<file path="src/rtl/demosaic_bayer_tx.sv">
// Bayer RGGB raw-stream source with VSYNC/HSYNC framing and blanking, used as a sensor emulator.
// Optional BAYER_TX_LFSR_EN: PATTERN 3 becomes an LFSR noise field (otherwise constant mid-grey).
module demosaic_bayer_tx #(
  parameter int Cols     = 512,
  parameter int ActCols  = 480,
  parameter int Lines    = 768,
  parameter int ActLines = 720
) (
  input  logic       PCLK,
  input  logic       RST,
  input  logic       START,
  input  logic       CONTINUOUS,
  input  logic [1:0] PATTERN,
  output logic       BUSY,
  output logic       FRAME_DONE,
  output logic       VSYNC,
  output logic       HSYNC,
  output logic [7:0] BAYERDATA
);

  localparam logic [10:0] ColLast  = 11'(Cols - 1);
  localparam logic [10:0] LineLast = 11'(Lines - 1);
  localparam logic [10:0] ActColsW = 11'(ActCols);
  localparam logic [10:0] ActLinW  = 11'(ActLines);

  typedef enum logic {S_IDLE, S_RUN} state_t;

  state_t      state_q, state_d;
  logic [10:0] col_q, col_d;
  logic [10:0] line_q, line_d;
  logic [1:0]  pat_q, pat_d;
  logic        run, last_col, last_slot, frame_start;
  logic [7:0]  pix, pix_rnd;

  always_ff @(posedge PCLK or posedge RST) begin
    if (RST) begin
      state_q <= S_IDLE;
      col_q   <= '0;
      line_q  <= '0;
      pat_q   <= '0;
    end else begin
      state_q <= state_d;
      col_q   <= col_d;
      line_q  <= line_d;
      pat_q   <= pat_d;
    end
  end

  assign run       = (state_q == S_RUN);
  assign last_col  = (col_q == ColLast);
  assign last_slot = last_col && (line_q == LineLast);

  always_comb begin
    state_d     = state_q;
    col_d       = col_q;
    line_d      = line_q;
    pat_d       = pat_q;
    frame_start = 1'b0;
    case (state_q)
      S_IDLE: begin
        if (START) begin
          state_d     = S_RUN;
          col_d       = '0;
          line_d      = '0;
          pat_d       = PATTERN;
          frame_start = 1'b1;
        end
      end
      S_RUN: begin
        if (last_slot) begin
          col_d  = '0;
          line_d = '0;
          // CONTINUOUS is sampled live at the frame boundary, so no idle gap between frames
          if (CONTINUOUS) begin
            pat_d       = PATTERN;
            frame_start = 1'b1;
          end else begin
            state_d = S_IDLE;
          end
        end else if (last_col) begin
          col_d  = '0;
          line_d = line_q + 11'd1;
        end else begin
          col_d = col_q + 11'd1;
        end
      end
      default: state_d = S_IDLE;
    endcase
  end

`ifdef BAYER_TX_LFSR_EN
  logic [7:0] lfsr_q, lfsr_d;

  always_ff @(posedge PCLK or posedge RST) begin
    if (RST) lfsr_q <= 8'hA5;
    else     lfsr_q <= lfsr_d;
  end

  // x^8+x^6+x^5+x^4+1; advances only on active pixels so blanking holds the sequence
  always_comb begin
    lfsr_d = lfsr_q;
    if (frame_start)
      lfsr_d = 8'hA5;
    else if (HSYNC)
      lfsr_d = {lfsr_q[6:0], lfsr_q[7] ^ lfsr_q[5] ^ lfsr_q[4] ^ lfsr_q[3]};
  end

  assign pix_rnd = lfsr_q;
`else
  assign pix_rnd = 8'h80;
`endif

  always_comb begin
    pix = 8'h00;
    case (pat_q)
      2'd0: pix = col_q[7:0];
      2'd1: pix = line_q[7:0];
      2'd2: begin
        if (!line_q[0] && !col_q[0])     pix = 8'hF0;
        else if (line_q[0] && col_q[0])  pix = 8'h10;
        else                             pix = 8'h80;
      end
      default: pix = pix_rnd;
    endcase
  end

  assign BUSY       = run;
  assign FRAME_DONE = run && last_slot;
  assign VSYNC      = run && (line_q < ActLinW);
  assign HSYNC      = VSYNC && (col_q < ActColsW);
  assign BAYERDATA  = HSYNC ? pix : 8'h00;

endmodule
</file>
<file path="config.mk">
export PLATFORM = asap7
export DESIGN_NAME = demosaic_bayer_tx
export DESIGN_NICKNAME = d
export VERILOG_FILES = /design/src/rtl/demosaic_bayer_tx.sv
export SDC_FILE = /design/constraint.sdc
export NUM_CORES = 1
export LEC_CHECK = 0
export ABC_AREA = 1
export BUFFER_PORTS_ARGS = -buffer_cell BUFx4_ASAP7_75t_R
export CAP_MARGIN = 20
export CORE_UTILIZATION = 55
export CORNER = WC
export CTS_BUF_LIST = BUFx16f_ASAP7_75t_R
export DETAILED_ROUTE_END_ITERATION = 10
export PLACE_DENSITY = 0.84
export SLEW_MARGIN = 20
export SYNTH_ARGS = -nofsm -noshare
export SYNTH_HDL_FRONTEND = slang
export SYNTH_SLANG_ARGS = --single-unit
</file>
<file path="constraint.sdc">
# times in ps, capacitances in fF
create_clock -name PCLK -period 430 [get_ports PCLK]
set_input_delay 43 -clock PCLK [delete_from_list [all_inputs] [get_ports PCLK]]
set_output_delay 43 -clock PCLK [all_outputs]
set_load 0.5 [all_outputs]
</file>
<file path="asap7_excerpts/config.mk">
# Some lines of asap7/config.mk
# The design's config.mk overrides what is set with ?=.
export DONT_USE_CELLS          = *x1p*_ASAP7* *xp*_ASAP7*
export DONT_USE_CELLS          += SDF* ICG*
export PLACE_DENSITY ?= 0.60
export MIN_ROUTING_LAYER       ?= M2
export MIN_CLK_ROUTING_LAYER   ?= M4
export MAX_ROUTING_LAYER       ?= M7
</file>
<file path="asap7_excerpts/tech.lef">
# Some lines of asap7/lef/asap7_tech_1x_201209.lef
LAYER M1
  TYPE ROUTING ;
  DIRECTION VERTICAL ;
  PITCH 0.036 ;
  WIDTH 0.018 ;
END M1
LAYER M2
  TYPE ROUTING ;
  DIRECTION HORIZONTAL ;
  WIDTH 0.018 ;
  PITCH 0.045 0.036 ;
END M2
LAYER M3
  TYPE ROUTING ;
  DIRECTION VERTICAL ;
  PITCH 0.036 ;
  WIDTH 0.018 ;
END M3
LAYER M4
  TYPE ROUTING ;
  DIRECTION HORIZONTAL ;
  PITCH 0.048 ;
  WIDTH 0.024 ;
END M4
LAYER M5
  TYPE ROUTING ;
  DIRECTION VERTICAL ;
  PITCH 0.048 ;
  WIDTH 0.024 ;
END M5
LAYER M6
  TYPE ROUTING ;
  DIRECTION HORIZONTAL ;
  PITCH 0.064 ;
  WIDTH 0.032 ;
END M6
LAYER M7
  TYPE ROUTING ;
  DIRECTION VERTICAL ;
  PITCH 0.064 ;
  WIDTH 0.032 ;
  TYPE ROUTING ;
  DIRECTION VERTICAL ;
END M7
# Some lines of asap7/lef/asap7sc7p5t_28_R_1x_220121a.lef
SITE asap7sc7p5t
  CLASS CORE ;
  SIZE 0.054 BY 0.270 ;
END asap7sc7p5t
</file>
<file path="asap7_excerpts/setRC.tcl">
# Some lines of asap7/setRC.tcl
# Resistance in kohm and capacitance in fF, per um of wire. Final timing uses extracted values instead.
set_layer_rc -layer M2 -resistance 4.62311E-02 -capacitance 1.84542E-01
set_layer_rc -layer M3 -resistance 3.63251E-02 -capacitance 1.53955E-01
set_layer_rc -layer M4 -resistance 2.03083E-02 -capacitance 1.89434E-01
set_layer_rc -layer M5 -resistance 1.93005E-02 -capacitance 1.71593E-01
set_layer_rc -layer M6 -resistance 1.18619E-02 -capacitance 1.76146E-01
set_layer_rc -layer M7 -resistance 1.25311E-02 -capacitance 1.47030E-01
set_wire_rc -signal -resistance 3.23151E-02 -capacitance 1.73323E-01
set_wire_rc -clock -resistance 5.13971E-02 -capacitance 1.44549E-01
</file>
<file path="asap7_excerpts/cells.lib">
/* An excerpt, not the whole library; the values are those that the flow read. Cells: for some kinds
   of gate, the type with the most total area after synthesis of the first run. It also covers part
   of the worst setup path after synthesis of the first run. Delay tables are given for some arcs of
   that path. Units and nominal conditions, the same in each file, are given once. Everything else
   is left out. */
/* asap7/lib/NLDM/asap7sc7p5t_OA_RVT_SS_nldm_211120.lib.gz */
library (asap7sc7p5t_OA_RVT_SS_nldm_211120) {
  delay_model : table_lookup;
  capacitive_load_unit (1,ff);
  leakage_power_unit : "1pW";
  time_unit : "1ps";
  voltage_unit : "1V";
  input_threshold_pct_fall : 50;
  input_threshold_pct_rise : 50;
  nom_temperature : 100;
  nom_voltage : 0.63;
  output_threshold_pct_fall : 50;
  output_threshold_pct_rise : 50;
  slew_lower_threshold_pct_fall : 10;
  slew_lower_threshold_pct_rise : 10;
  slew_upper_threshold_pct_fall : 90;
  slew_upper_threshold_pct_rise : 90;
  operating_conditions (PVT_0P63V_100C) {
    process : 1;
    temperature : 100;
    voltage : 0.63;
  }
  cell (OAI21x1_ASAP7_75t_R) {
    area : 0.11664;
    leakage_power () {
      value : 1909.21;
    }
    pin (Y) {
      direction : output;
      function : "(!A1 * !A2) + (!B)";
    }
    pin (A1) {
      direction : input;
      capacitance : 1.02824;
    }
    pin (A2) {
      direction : input;
      capacitance : 0.874367;
    }
    pin (B) {
      direction : input;
      capacitance : 1.16756;
    }
  }
}
/* asap7/lib/NLDM/asap7sc7p5t_SEQ_RVT_SS_nldm_220123.lib */
library (asap7sc7p5t_SEQ_RVT_SS_nldm_220123) {
  lu_table_template (delay_template_7x7) {
    variable_1 : input_net_transition;
    variable_2 : total_output_net_capacitance;
  }
  cell (DFFASRHQNx1_ASAP7_75t_R) {
    area : 0.37908;
    leakage_power () {
      value : 4004.39;
    }
    pin (QN) {
      direction : output;
      function : "IQN";
      timing () {
        related_pin : "CLK";
        timing_sense : non_unate;
        timing_type : rising_edge;
        cell_rise (delay_template_7x7) {
          index_1 ("5, 10, 20, 40, 80, 160, 320");
          index_2 ("0.72, 1.44, 2.88, 5.76, 11.52, 23.04, 46.08");
          values ( \
            "75.4111, 83.5419, 97.0244, 119.339, 158.132, 232.379, 380.235", \
            "77.2531, 85.3986, 98.8772, 121.191, 159.987, 234.236, 382.081", \
            "80.9714, 89.1247, 102.605, 124.919, 163.711, 237.961, 385.814", \
            "87.9139, 96.0466, 109.524, 131.846, 170.7, 245.036, 392.446", \
            "98.813, 106.946, 120.426, 142.748, 181.592, 255.913, 403.476", \
            "114.235, 122.371, 135.837, 158.144, 196.988, 271.286, 418.959", \
            "135.732, 143.872, 157.338, 179.663, 218.5, 292.651, 440.443" \
          );
        }
      }
    }
    pin (CLK) {
      direction : input;
      capacitance : 0.433982;
    }
    pin (D) {
      direction : input;
      capacitance : 0.527811;
    }
    pin (RESETN) {
      direction : input;
      capacitance : 0.704025;
    }
    pin (SETN) {
      direction : input;
      capacitance : 1.02641;
    }
    ff (IQN,IQNN) {
      clear : "!SETN";
      clocked_on : "CLK";
      next_state : "!D";
      preset : "!RESETN";
    }
  }
}
/* asap7/lib/NLDM/asap7sc7p5t_SIMPLE_RVT_SS_nldm_211120.lib.gz */
library (asap7sc7p5t_SIMPLE_RVT_SS_nldm_211120) {
  lu_table_template (delay_template_7x7_x1) {
    variable_1 : input_net_transition;
    variable_2 : total_output_net_capacitance;
  }
  cell (NOR2x1_ASAP7_75t_R) {
    area : 0.08748;
    leakage_power () {
      value : 1352.53;
    }
    pin (Y) {
      direction : output;
      function : "(!A * !B)";
      timing () {
        related_pin : "A";
        timing_sense : negative_unate;
        timing_type : combinational;
        cell_fall (delay_template_7x7_x1) {
          index_1 ("5, 10, 20, 40, 80, 160, 320");
          index_2 ("0.72, 1.44, 2.88, 5.76, 11.52, 23.04, 46.08");
          values ( \
            "12.0386, 15.6286, 22.8026, 36.8278, 64.767, 120.513, 231.886", \
            "13.7228, 17.4208, 24.5666, 38.6405, 66.4963, 122.243, 233.643", \
            "17.4058, 21.118, 28.2535, 42.3532, 70.3399, 125.952, 237.205", \
            "23.6587, 28.3449, 35.9602, 49.8647, 77.89, 133.478, 244.721", \
            "32.5823, 38.8807, 49.1963, 65.5221, 93.3472, 148.663, 259.699", \
            "45.3184, 54.0087, 68.5181, 90.6727, 124.382, 180.645, 290.304", \
            "63.9678, 75.7201, 95.4401, 126.185, 173.026, 242.659, 353.637" \
          );
        }
      }
    }
    pin (A) {
      direction : input;
      capacitance : 0.940205;
    }
    pin (B) {
      direction : input;
      capacitance : 0.955654;
    }
  }
}
</file>
== Use of the excerpt's cells after synthesis of the first run ==
Cells by type
  DFFASRHQNx1: number 25, area of all instances 9.477 µm²
  NOR2x1: number 27, area of all instances 2.362 µm²
  OAI21x1: number 17, area of all instances 1.983 µm²
  types not in the excerpt (30): number 145, area of all instances 14.828 µm²
  all cells: number 214, area of all instances 28.650 µm²

== Slew, load and delay along the worst setup path after synthesis of the first run ==
No wires, ideal clock.
Start of the path
  path type: reg2reg
  launch clock arrival: 0.0 ps
Arc by arc
  DFFASRHQNx1: pins CLK to QN, transitions rise to rise, input transition 0.0 ps, fanout 5, load capacitance 3.49 fF, arc delay 99.9 ps, output arrival 99.9 ps
  NOR2x1: pins A to Y, transitions rise to fall, input transition 70.3 ps, fanout 2, load capacitance 2.22 fF, arc delay 41.6 ps, output arrival 141.4 ps
  NAND2x2: pins A to Y, transitions fall to rise, input transition 42.6 ps, fanout 2, load capacitance 3.33 fF, arc delay 34.7 ps, output arrival 176.1 ps
  NOR3x2: pins B to Y, transitions rise to fall, input transition 39.9 ps, fanout 4, load capacitance 3.64 fF, arc delay 32.9 ps, output arrival 209.0 ps
  AOI21x1: pins A2 to Y, transitions fall to rise, input transition 38.7 ps, fanout 6, load capacitance 6.55 fF, arc delay 60.7 ps, output arrival 269.7 ps
  BUFx12f: pins A to Y, transitions rise to rise, input transition 102.9 ps, fanout 10, load capacitance 13.81 fF, arc delay 51.4 ps, output arrival 321.1 ps
  NAND2x2: pins B to Y, transitions rise to fall, input transition 26.9 ps, fanout 1, load capacitance 1.17 fF, arc delay 14.4 ps, output arrival 335.5 ps
  OAI21x1: pins B to Y, transitions fall to rise, input transition 16.1 ps, fanout 1, load capacitance 0.53 fF, arc delay 11.2 ps, output arrival 346.7 ps
End of the path
  arrival: 346.7 ps
  data required time: 393.3 ps
  path slack: 46.7 ps

==> out/metrics.cfg, run 1 <==
[worst_setup_path]
critical_path_peak_fanout = 8
cell_family_with_the_largest_share_of_critical_path_delay = simple AND/OR/NAND/NOR gates
data_arrival_time_at_the_worst_slack_endpoint_ps = 394
crit_chain = NOR2x1 -> OR3x1 -> AOI21x1 -> NAND2x2 -> INVx3 -> OA21x2 -> BUFx6f
r2r_setup_slack_ps = 33
timing.critical_path.slowest_stage_cell = DFFASRHQNx1_ASAP7_75t_R
ff2ff_path_depth = 8
capture_point_of_the_critical_path = BAYERDATA[7]
launch_instance_of_the_worst_register_to_register_path = col_q[0]$_DFFE_PP0P_
r2r_end = line_q[10]$_DFFE_PP0P_
crit_path_start = line_q[8]$_DFFE_PP0P_
worst-endpoint-required_ps = 387
worst-path-buf-inv = 2
cp_num_cells = 7
end_kind = output port
worstSetupStartpointType = flip-flop
worst-setup-path-type = flip-flop to output port
cp_peak_stage_delay_ps = 102

[sta]
finalHoldViolations = 0
timing_worst_slew_pin_value_ps = 164.8
max_clock_freq_mhz = 2291
timing.final.max_slew_violations = 0
setup_repair_after_global_routing_missed_its_margin = yes
hold_ws_ps = 31.91
layout_min_cycle_time_ps = 436.5
final_critical_path_setup_slack_ps = -6.503
setup_viol_count_final = 1
finClkSkew_ps = 2.107
timing.slew.headroom_pct = 48.51
layout_worst_path_cycle_share_pct = 101.5

[final_layout]
n_antenna_cell = 0
finalCoreUtilization_pct = 71.52
final_layout_size_suffix_gt1_share_pct = 37.98
num-nets-final = 294
synthToLayoutAreaGrowth_pct = 25.85

[status]
status = finished, violations left
violated_checks = setup timing

[synthesis]
synth_flop_cell = DFFASRHQNx1_ASAP7_75t_R
yosys.cell_types.count = 33
number_of_synthesis_warnings = 1
synthDominantAreaCellType = DFFASRHQNx1_ASAP7_75t_R
synth_cell_area_um2 = 28.65
largest_family_of_logic_cells_by_synthesized_area = simple AND/OR/NAND/NOR gates
synth_adder_area_share_pct = 0
postSynthRegisterBits = 25
synth-simple-area-share_pct = 31.70
synth.top_cells.by_area = DFFASRHQNx1_ASAP7_75t_R (33%), NOR2x1_ASAP7_75t_R (8.2%), OAI21x1_ASAP7_75t_R (6.9%)
synth_xor_xnor_area_share_pct = 2.799
synth_sequential_area_ratio_pct = 33.08
asyncSetResetFlopFracSynth_pct = 100.0
synth.top_cell.area_share_pct = 33.08
post_synth.cell_area_avg_um2 = 0.1339
synth_compound_gate_area_share_pct = 24.02
post_synth_inst_count = 214

[route]
drt_iter0_markers = 30
via_per_inst = 6.162
num_vias = 2089
antenna_left = 0
first_pass_iters = 3
drc_errors = 0
wire_per_inst_um = 1.608
routed_wl_um = 545

[flow_run]
max-cap-violations = 0

[clocking]
clock-root-buffer = BUFx16f_ASAP7_75t_R
path_clk_slew_ps = 16
cts_tree = built
clock_sink_count = 25
htreeDepth = 1
clock_insertion_delay_at_the_later_pin_of_the_skew_report_ps = 51
cts-buffers-inserted = 3
cts_hold_buf = 0
cts-root-to-sink-buffers = 2

[grt]
grt_pass1_wl_um = 896
grt_start_max_net_pins = 16
grtUsageTotal_pct = 8.154
first_global_vias = 1948
grt_remaining_overflow = 0

[floorplanning]
fp-row-count = 26
die_area_um2 = 84.95
core_region_area_um2 = 50.42
num_io_pins = 18
die-height_um = 9.217
initial_core_util_pct = 56.82
die_width_um = 9.217

[worst_hold_path]
hold_path_class = input pin to flip-flop

[pwr]
cellPowerDensity_mw_per_mm2 = 2661
power.leakage_nw = 479.9
peakVddDrop_uv = 1479

[placed_design]
pre_cts_ws_ps = 35.00
dp_hpwl_um = 427.3
port_buffers = 17
gp_congestion = 0.5246

==> Yosys cell counts (6+ instances only) <==
library cell,n
AND2x2_ASAP7_75t_R,7
AND3x1_ASAP7_75t_R,7
AOI21x1_ASAP7_75t_R,13
DFFASRHQNx1_ASAP7_75t_R,25
INVx1_ASAP7_75t_R,29
NAND2x1_ASAP7_75t_R,19
NAND2x2_ASAP7_75t_R,8
NOR2x1_ASAP7_75t_R,27
OA21x2_ASAP7_75t_R,11
OA22x2_ASAP7_75t_R,6
OAI21x1_ASAP7_75t_R,17
OR3x1_ASAP7_75t_R,6
==> routing by layer <==
metal  GRT usage (%)  routed length, µm  part of all wire, %  vias up
M2             18.05                187                   34     1129
M6                 0                  0                    0        0
M3             17.71                295                   54      133
M5             2.136                 12                  2.2        0
M7                 0                  0                    0        -
M4             1.379                 49                  9.0       16
M1                 -                  -                    -      811
==> power breakdown <==
part	leakage, nW	internal, mW	switching [mW]
sequential	52.8	0.0337	0
combinational	406	0.00105	0.00297
clock	21.6	0.0381	0.0196
total	480	0.0729	0.0226
==> sequential cells by signal, indices dropped and copies added (netlist names) <==
| name | flops |
|---|---|
| BUSY | 1 |
| col_q | 11 |
| line_q | 11 |
| pat_q | 2 |
==> stage by stage <==
step                      cell area (µm²)  cells  setup TNS (ps)  power, mW
after floorplan                     29.70    238               0    0.03717
after global placement              33.46    319               0    0.03865
after detailed placement            33.46    319               0    0.03868
after CTS                           35.47    333          -4.574    0.09593
after global routing                36.06    339          -97.68    0.09776
final                               36.06    339          -6.503    0.09594
==> worst min-delay path by stage <==
| stage | from | endpoint | cells past startpoint |
|---|---|---|---|
| final | PATTERN[1] | pat_q[1]$_DFFE_PP0P_ | 3 |
| after global routing | PATTERN[1] | pat_q[1]$_DFFE_PP0P_ | 3 |
| after CTS | PATTERN[0] | pat_q[0]$_DFFE_PP0P_ | 3 |
| after detailed placement | PATTERN[0] | pat_q[0]$_DFFE_PP0P_ | 3 |
| after global placement | PATTERN[0] | pat_q[0]$_DFFE_PP0P_ | 3 |
| after floorplan | PATTERN[1] | pat_q[1]$_DFFE_PP0P_ | 2 |
==> layout by cell type (no fill, tap or decap), drive strengths merged <==
master / netlist / layout
AND2: 8 / 8
AND3: 7 / 7
AO21: 5 / 5
AO22: 1 / 1
AO31: 1 / 1
AO32: 1 / 1
AOI21: 13 / 13
AOI211: 1 / 1
AOI22: 1 / 1
BUF: 6 / 54
DFFASRHQN: 25 / 25
INV: 33 / 34
NAND2: 27 / 27
NAND3: 4 / 4
NOR2: 31 / 31
NOR3: 3 / 3
OA21: 11 / 11
OA22: 6 / 6
OAI21: 17 / 17
OAI22: 1 / 1
OR3: 6 / 6
TIEHI: 1 / 25
XOR2: 5 / 5
==> timing repair <==
action | 4_1_cts | 5_1_grt
setup endpoints to repair | 9 | 9
pin swaps | 6 | 8
setup buffers | 10 | 6
gates resized for setup | 8 | 7
==> worst reg2reg max path: cells and delay by family (launching register included) <==
| kind | cells | stage delay (ps) |
|---|---|---|
| AND/OR/NAND/NOR | 5 | 155 |
| buffers and inverters | 2 | 97 |
| flip-flops | 1 | 91 |
| AO/OA/AOI/OAI | 1 | 24 |
==> cells by family after synthesis <==
kind of cell | count (synthesis)
xor gates and xnor gates | 5
DFF | 25
buffers and inverters | 39
other | 1
and+or+nand+nor | 86
AOI/OAI and AO/OA | 58
==> area by class of cell <==
type / count / area (µm²)
tie cells: 25 / 1.094
repair buffers: 51 / 4.418
clock inverters: 1 / 0.04374
clock buffers: 3 / 0.9623
flip-flops and latches: 25 / 9.477
multi-input cells: 149 / 17.00
fillers: 257 / 14.36
well taps: 52 / 1.516
inverters: 33 / 1.545
(Power assumes the default switching activity.)
==> run 2: changes to the inputs <==
Settings changed: BUFFER_PORTS_ARGS -buffer_cell BUFx4_ASAP7_75t_R to -buffer_cell BUFx2_ASAP7_75t_R.
==> out/metrics.cfg, run 2 (same netlist as run 1, synthesis figures left out) <==
[status]
status = finished, violations left
violated_checks = setup timing

[placed_design]
dp_hpwl_um = 426.5  ; -0.19%
port_buffers = 17  ; unchanged
gp_congestion = 0.5073  ; -3.3%
dpl.cell_count = 318  ; -0.31%

[route]
drc_errors = 0  ; unchanged
routed_wl_um = 541  ; -0.73%
num_vias = 2044  ; -2.2%
via_per_inst = 6.029  ; -2.2%
antenna_left = 0  ; unchanged
wire_per_inst_um = 1.596  ; -0.73%
first_pass_iters = 2  ; -1
drt_iter0_markers = 21  ; -30%

[final_layout]
layout_top_registers = col_q: 11 flops, line_q: 11 flops, pat_q: 2 flops
fill_cells = 272  ; +5.8%
synthToLayoutAreaGrowth_pct = 23.41
layoutNonFillerInstCount = 339  ; unchanged
final_common_cell = BUFx2_ASAP7_75t_R
mostFrequentLayoutCells = BUFx2_ASAP7_75t_R (45), INVx1_ASAP7_75t_R (28), NOR2x1_ASAP7_75t_R (26), DFFASRHQNx1_ASAP7_75t_R (25), TIEHIx1_ASAP7_75t_R (25)
final_layout_size_suffix_gt1_share_pct = 37.28  ; -0.70 points
n_antenna_cell = 0  ; unchanged
num-nets-final = 294  ; unchanged

[pwr]
p_seq_share_pct = 35.5  ; +0.3 points
power.share.combinational_pct = 4.2  ; -0.4 points
power.share.switching_pct = 23.21  ; -0.30 points
power.leakage_nw = 457.8  ; -4.6%
cellPowerDensity_mw_per_mm2 = 2688  ; +1.0%
switching_power_uw = 22.06  ; -2.2%
peakVddDrop_uv = 1541  ; +4.2%
internal_power_uw = 72.52  ; -0.52%
p_clk_share_pct = 60.3  ; about the same

[clocking]
cts_tree = built
cts-buffers-inserted = 3  ; unchanged
clock_sink_count = 25  ; unchanged
clock-root-buffer = BUFx16f_ASAP7_75t_R
htreeDepth = 1  ; unchanged
path_clk_slew_ps = 18  ; +2 ps
cts-root-to-sink-buffers = 2  ; unchanged
cts_hold_buf = 0  ; unchanged
clock_insertion_delay_at_the_later_pin_of_the_skew_report_ps = 52  ; about the same

[worst_setup_path]
worst-endpoint-required_ps = 387  ; about the same
worst-setup-path-type = flip-flop to output port
critical_path_peak_fanout = 8  ; unchanged
data_arrival_time_at_the_worst_slack_endpoint_ps = 394  ; about the same
crit_chain = NOR2x1 -> OR3x1 -> AOI21x1 -> NAND2x2 -> INVx3 -> OA21x2 -> BUFx3
end_kind = output port
timing.critical_path.slowest_stage_cell = DFFASRHQNx1_ASAP7_75t_R
worstSetupStartpointType = flip-flop
cp_peak_stage_delay_ps = 103  ; about the same

[floorplanning]
fp-row-count = 26  ; unchanged
initial_core_util_pct = 56.82  ; unchanged
die-height_um = 9.217  ; unchanged
die_area_um2 = 84.95  ; unchanged
die_width_um = 9.217  ; unchanged
core_region_area_um2 = 50.42  ; unchanged
num_io_pins = 18  ; unchanged

[sta]
layout_worst_path_cycle_share_pct = 101.5  ; about the same
setup_viol_count_final = 1  ; unchanged
max_clock_freq_mhz = 2291  ; about the same
timing_worst_slew_pin_value_ps = 171.3  ; +6.537 ps
final_critical_path_setup_slack_ps = -6.548  ; -0.04510 ps
timing.final.max_slew_violations = 0  ; unchanged
finalHoldViolations = 0  ; unchanged
setup_repair_after_global_routing_missed_its_margin = yes
finClkSkew_ps = 3.065  ; +0.9579 ps
layout_min_cycle_time_ps = 436.5  ; +0.04510 ps
timing.slew.headroom_pct = 46.46  ; -2.0 points
tns_ps = -6.548  ; -0.04510 ps

[flow_run]
max-cap-violations = 0  ; unchanged

[grt]
grtUsageTotal_pct = 8.078  ; -0.076 points
first_global_vias = 1951  ; +0.15%
grt_start_max_net_pins = 16  ; unchanged
grt_remaining_overflow = 0  ; unchanged
grt_pass1_wl_um = 888  ; -0.89%

[worst_hold_path]
hold_path_class = input pin to flip-flop

==> run 2: area by class of cell <==
class                           count  area, µm²  area share (%)
Multi-Input combinational cell    149      16.88           47.75
Sequential cell                    25      9.477           26.80
Timing Repair Buffer               51      3.835           10.85
Inverter                           33      1.545           4.371
Tap cell                           52      1.516           4.289
Tie cell                           25      1.094           3.093
Clock buffer                        3     0.9623           2.722
Clock inverter                      1    0.04374          0.1237
==> run 2: timing repair <==
action / 4_1_cts / 5_1_grt
gates resized for setup: 3 / 4
setup endpoints to repair: 9 / 7
setup buffers: 11 / 6
endpoints found under the hold margin: 0 / 0
pin swaps: 2 / 1
==> run 2: critical path: cells and delay by family, from the launching register on <==
kind	cells	cell delay, ps
flip-flops	1	103
buffers and inverters	2	41
AO/OA/AOI/OAI	2	68
AND/OR/NAND/NOR	3	127
==> run 2: metal layers <==
| layer | vias to the layer above | routed length [µm] | global-route usage, % |
|---|---|---|---|
| M1 | 811 | - | - |
| M2 | 1114 | 204 | 18.05 |
| M3 | 104 | 281 | 17.82 |
| M4 | 15 | 42 | 1.046 |
| M5 | 0 | 12 | 1.888 |
| M6 | 0 | 0 | 0 |
| M7 | - | 0 | 0 |
==> run 2: path summary, 6_finish.rpt <==
path	start	to	slack [ps]	cells past startpoint
worst max register to register	col_q[5]$_DFFE_PP0P_	line_q[10]$_DFFE_PP0P_	43	8
worst min register to register	line_q[2]$_DFFE_PP0P_	line_q[2]$_DFFE_PP0P_	102	1
worst max-delay path	line_q[8]$_DFFE_PP0P_	BAYERDATA[7]	-7	7
max in group asynchronous	RST	col_q[3]$_DFFE_PP0P_	261	3
min in group asynchronous	RST	line_q[10]$_DFFE_PP0P_	34	2
worst min-delay path	PATTERN[0]	pat_q[0]$_DFFE_PP0P_	18	3
==> run 2: power by group through the flow <==
stage | clock, mW | combinational [mW] | sequential (mW)
2_1_floorplan | 0 | 0.00279 | 0.0344
3_5_place_dp | 0 | 0.00393 | 0.0344
6_report | 0.0573 | 0.00403 | 0.0337
3_3_place_gp | 0 | 0.00392 | 0.0344
4_1_cts | 0.0578 | 0.00396 | 0.0338
5_1_grt | 0.0588 | 0.00433 | 0.0337
==> run 2: metrics by stage <==
step           instance area (µm²)  utilization, %  total power, mW  hold WS (ps)  worst slack, ps
2_1_floorplan                29.70               -          0.03717         47.33            46.65
4_1_cts                      34.86           69.14          0.09549         19.54           -2.466
5_1_grt                      35.36           70.13          0.09681         21.17           -16.19
3_3_place_gp                 32.89           65.24          0.03829         75.33            24.33
3_5_place_dp                 32.89           65.24          0.03830         76.06            21.36
6_report                     35.36           70.13          0.09504         18.04           -6.548
==> run 3: changes to the inputs <==
Settings changed: PLACE_DENSITY 0.84 to 0.87.
==> out/metrics.cfg, run 3 (same netlist as run 1, synthesis figures left out) <==
[pwr]
internal_power_uw = 72.71  ; +0.25%
p_seq_share_pct = 35.2  ; -0.3 points
peakVddDrop_uv = 1596  ; +3.6%
p_clk_share_pct = 60.6  ; +0.3 points
power.share.combinational_pct = 4.2  ; about the same
power.share.switching_pct = 23.64  ; +0.43 points
cellPowerDensity_mw_per_mm2 = 2752  ; +2.4%
power.total_uw = 95.79  ; +0.79%
switching_power_uw = 22.64  ; +2.6%
power.leakage_nw = 441.7  ; -3.5%

[floorplanning]
die-height_um = 9.217  ; unchanged
fp-row-count = 26  ; unchanged
die_area_um2 = 84.95  ; unchanged
core_region_area_um2 = 50.42  ; unchanged
num_io_pins = 18  ; unchanged
initial_core_util_pct = 56.82  ; unchanged
die_width_um = 9.217  ; unchanged

[status]
status = finished, final reports clean

[placed_design]
gp_congestion = 0.5715  ; +13%
dp_hpwl_um = 421.7  ; -1.1%
port_buffers = 17  ; unchanged

[clocking]
clock_insertion_delay_at_the_later_pin_of_the_skew_report_ps = 52  ; about the same
clock-root-buffer = BUFx16f_ASAP7_75t_R
cts-root-to-sink-buffers = 2  ; unchanged
cts_tree = built
htreeDepth = 1  ; unchanged
cts-buffers-inserted = 3  ; unchanged
path_clk_slew_ps = 16  ; -2 ps
clock_sink_count = 25  ; unchanged

[route]
num_vias = 2071  ; +1.3%
m3_wirelength_um = 293  ; +4.3%
routed_wl_um = 548  ; +1.3%
drc_errors = 0  ; unchanged
drt_iter0_markers = 26  ; +24%
via_per_inst = 6.238  ; +3.5%
wire_per_inst_um = 1.651  ; +3.4%
wl_m4_um = 42  ; unchanged
drt-m2-wl_um = 196  ; -3.9%
antenna_left = 0  ; unchanged
first_pass_iters = 3  ; +1

[sta]
finClkSkew_ps = 2.463  ; -0.6025 ps
finalHoldViolations = 0  ; unchanged
layout_min_cycle_time_ps = 429.6  ; -6.957 ps
timing.slew.headroom_pct = 42.48  ; -4.0 points
timing_worst_slew_pin_value_ps = 184.1  ; +12.76 ps
setup_viol_count_final = 0  ; -1
timing.final.max_slew_violations = 0  ; unchanged
layout_worst_path_cycle_share_pct = 99.90  ; -1.6 points
setup_repair_after_global_routing_missed_its_margin = yes
tns_ps = 0  ; +6.548 ps
max_clock_freq_mhz = 2328  ; +1.6%

[worst_setup_path]
data_arrival_time_at_the_worst_slack_endpoint_ps = 387  ; -7 ps
crit_chain = INVx1 -> NAND2x1 -> OA21x2 -> OA21x2 -> NOR2x1 -> BUFx2
timing.critical_path.slowest_stage_cell = DFFASRHQNx1_ASAP7_75t_R
worst-setup-path-type = flip-flop to output port
cp_num_cells = 6  ; -1
r2r_end = line_q[10]$_DFFE_PP0P_
launch_instance_of_the_worst_register_to_register_path = col_q[6]$_DFFE_PP0P_
end_kind = output port
cp_peak_stage_delay_ps = 98  ; -5 ps
r2r_setup_slack_ps = 15  ; -28 ps
worst-endpoint-required_ps = 387  ; about the same
crit_path_start = pat_q[0]$_DFFE_PP0P_
capture_point_of_the_critical_path = BAYERDATA[5]
cell_family_with_the_largest_share_of_critical_path_delay = flip-flops
worstSetupStartpointType = flip-flop
critical_path.most_common_cell = OA21x2_ASAP7_75t_R
worst-path-buf-inv = 2  ; unchanged
ff2ff_path_depth = 8  ; unchanged
critical_path_peak_fanout = 8  ; unchanged

[final_layout]
layout_top_registers = col_q: 11 flops, line_q: 11 flops, pat_q: 2 flops
synthToLayoutAreaGrowth_pct = 21.47
final_layout_size_suffix_gt1_share_pct = 35.71  ; -1.6 points
mostFrequentLayoutCells = BUFx2_ASAP7_75t_R (39), INVx1_ASAP7_75t_R (28), NOR2x1_ASAP7_75t_R (26), DFFASRHQNx1_ASAP7_75t_R (25), TIEHIx1_ASAP7_75t_R (25)
final_common_cell = BUFx2_ASAP7_75t_R
num-nets-final = 287  ; -2.4%
n_antenna_cell = 0  ; unchanged

[flow_run]
max-cap-violations = 0  ; unchanged

[grt]
grt_remaining_overflow = 0  ; unchanged
grt_start_max_net_pins = 16  ; unchanged
first_global_vias = 1897  ; -2.8%
grtUsageTotal_pct = 8.310  ; +0.23 points
grt_pass1_wl_um = 886  ; -0.23%

[worst_hold_path]
hold_path_class = input pin to flip-flop

[run 3: changes by cell type in the layout (fill, tap and decap cells not counted), sizes merged]
cell and change:
BUF -7
[run 3: power by group through the flow]
stage / clock network, mW / registers, mW / logic, mW
global placement: 0 / 0.0344 / 0.00396
finish: 0.0580 / 0.0337 / 0.00404
global route: 0.0606 / 0.0337 / 0.00436
CTS: 0.0585 / 0.0338 / 0.00400
floorplan: 0 / 0.0344 / 0.00279
detailed placement: 0 / 0.0344 / 0.00398
[run 3: worst min path at each step]
stage,startpoint,end,cells past startpoint
2_1_floorplan,PATTERN[1],pat_q[1]$_DFFE_PP0P_,2
3_3_place_gp,PATTERN[1],pat_q[1]$_DFFE_PP0P_,3
3_5_place_dp,PATTERN[0],pat_q[0]$_DFFE_PP0P_,3
4_1_cts,PATTERN[0],pat_q[0]$_DFFE_PP0P_,3
5_1_grt,PATTERN[0],pat_q[0]$_DFFE_PP0P_,3
6_report,PATTERN[0],pat_q[0]$_DFFE_PP0P_,3
[run 3: per-stage QoR]
step                util [%]  worst slack [ps]  area (µm²)  cells  hold WS (ps)
floorplan                  -             46.65       29.70    238         47.33
global placement       65.07             25.31       32.81    317         75.19
detailed placement     65.07             21.76       32.81    317         75.27
CTS                    68.28            -6.547       34.42    328         18.30
global route           69.03            -13.16       34.80    332         17.21
finish                 69.03            0.4088       34.80    332         18.81
[run 3: final cells by class]
cell class | count | area (µm²)
Timing Repair Buffer | 44 | 3.281
Tie cell | 25 | 1.094
Sequential cell | 25 | 9.477
Inverter | 33 | 1.531
Fill cell | 247 | 15.62
Clock buffer | 3 | 0.9623
Multi-Input combinational cell | 149 | 16.88
Tap cell | 52 | 1.516
Clock inverter | 1 | 0.05832
[run 3: what timing repair did]
action | in CTS | in global routing
setup buffers | 7 | 4
hold buffers | 0 | 0
gates resized for setup | 2 | 2
pin swaps | 2 | 4
endpoints found under the setup margin | 9 | 9
[run 3: routing by layer]
layer  GRT usage (%)  vias up  part of all wire [%]
M6                 0        0                     0
M4             1.379       21                   7.7
M1                 -      797                     -
M7                 0        -                     0
M3             17.78      116                    53
M2             18.49     1137                    36
M5             2.434        0                   2.9
[run 3: worst register-to-register path, stage by stage, from the launching register on]
cell and delay [ps]:
DFFASRHQNx1_ASAP7_75t_R 101, NOR2x2_ASAP7_75t_R 31, BUFx3_ASAP7_75t_R 36, NAND2x2_ASAP7_75t_R 23
NOR3x2_ASAP7_75t_R 37, AOI21x1_ASAP7_75t_R 24, BUFx3_ASAP7_75t_R 70, NOR2x1_ASAP7_75t_R 42
NOR2x1_ASAP7_75t_R 19
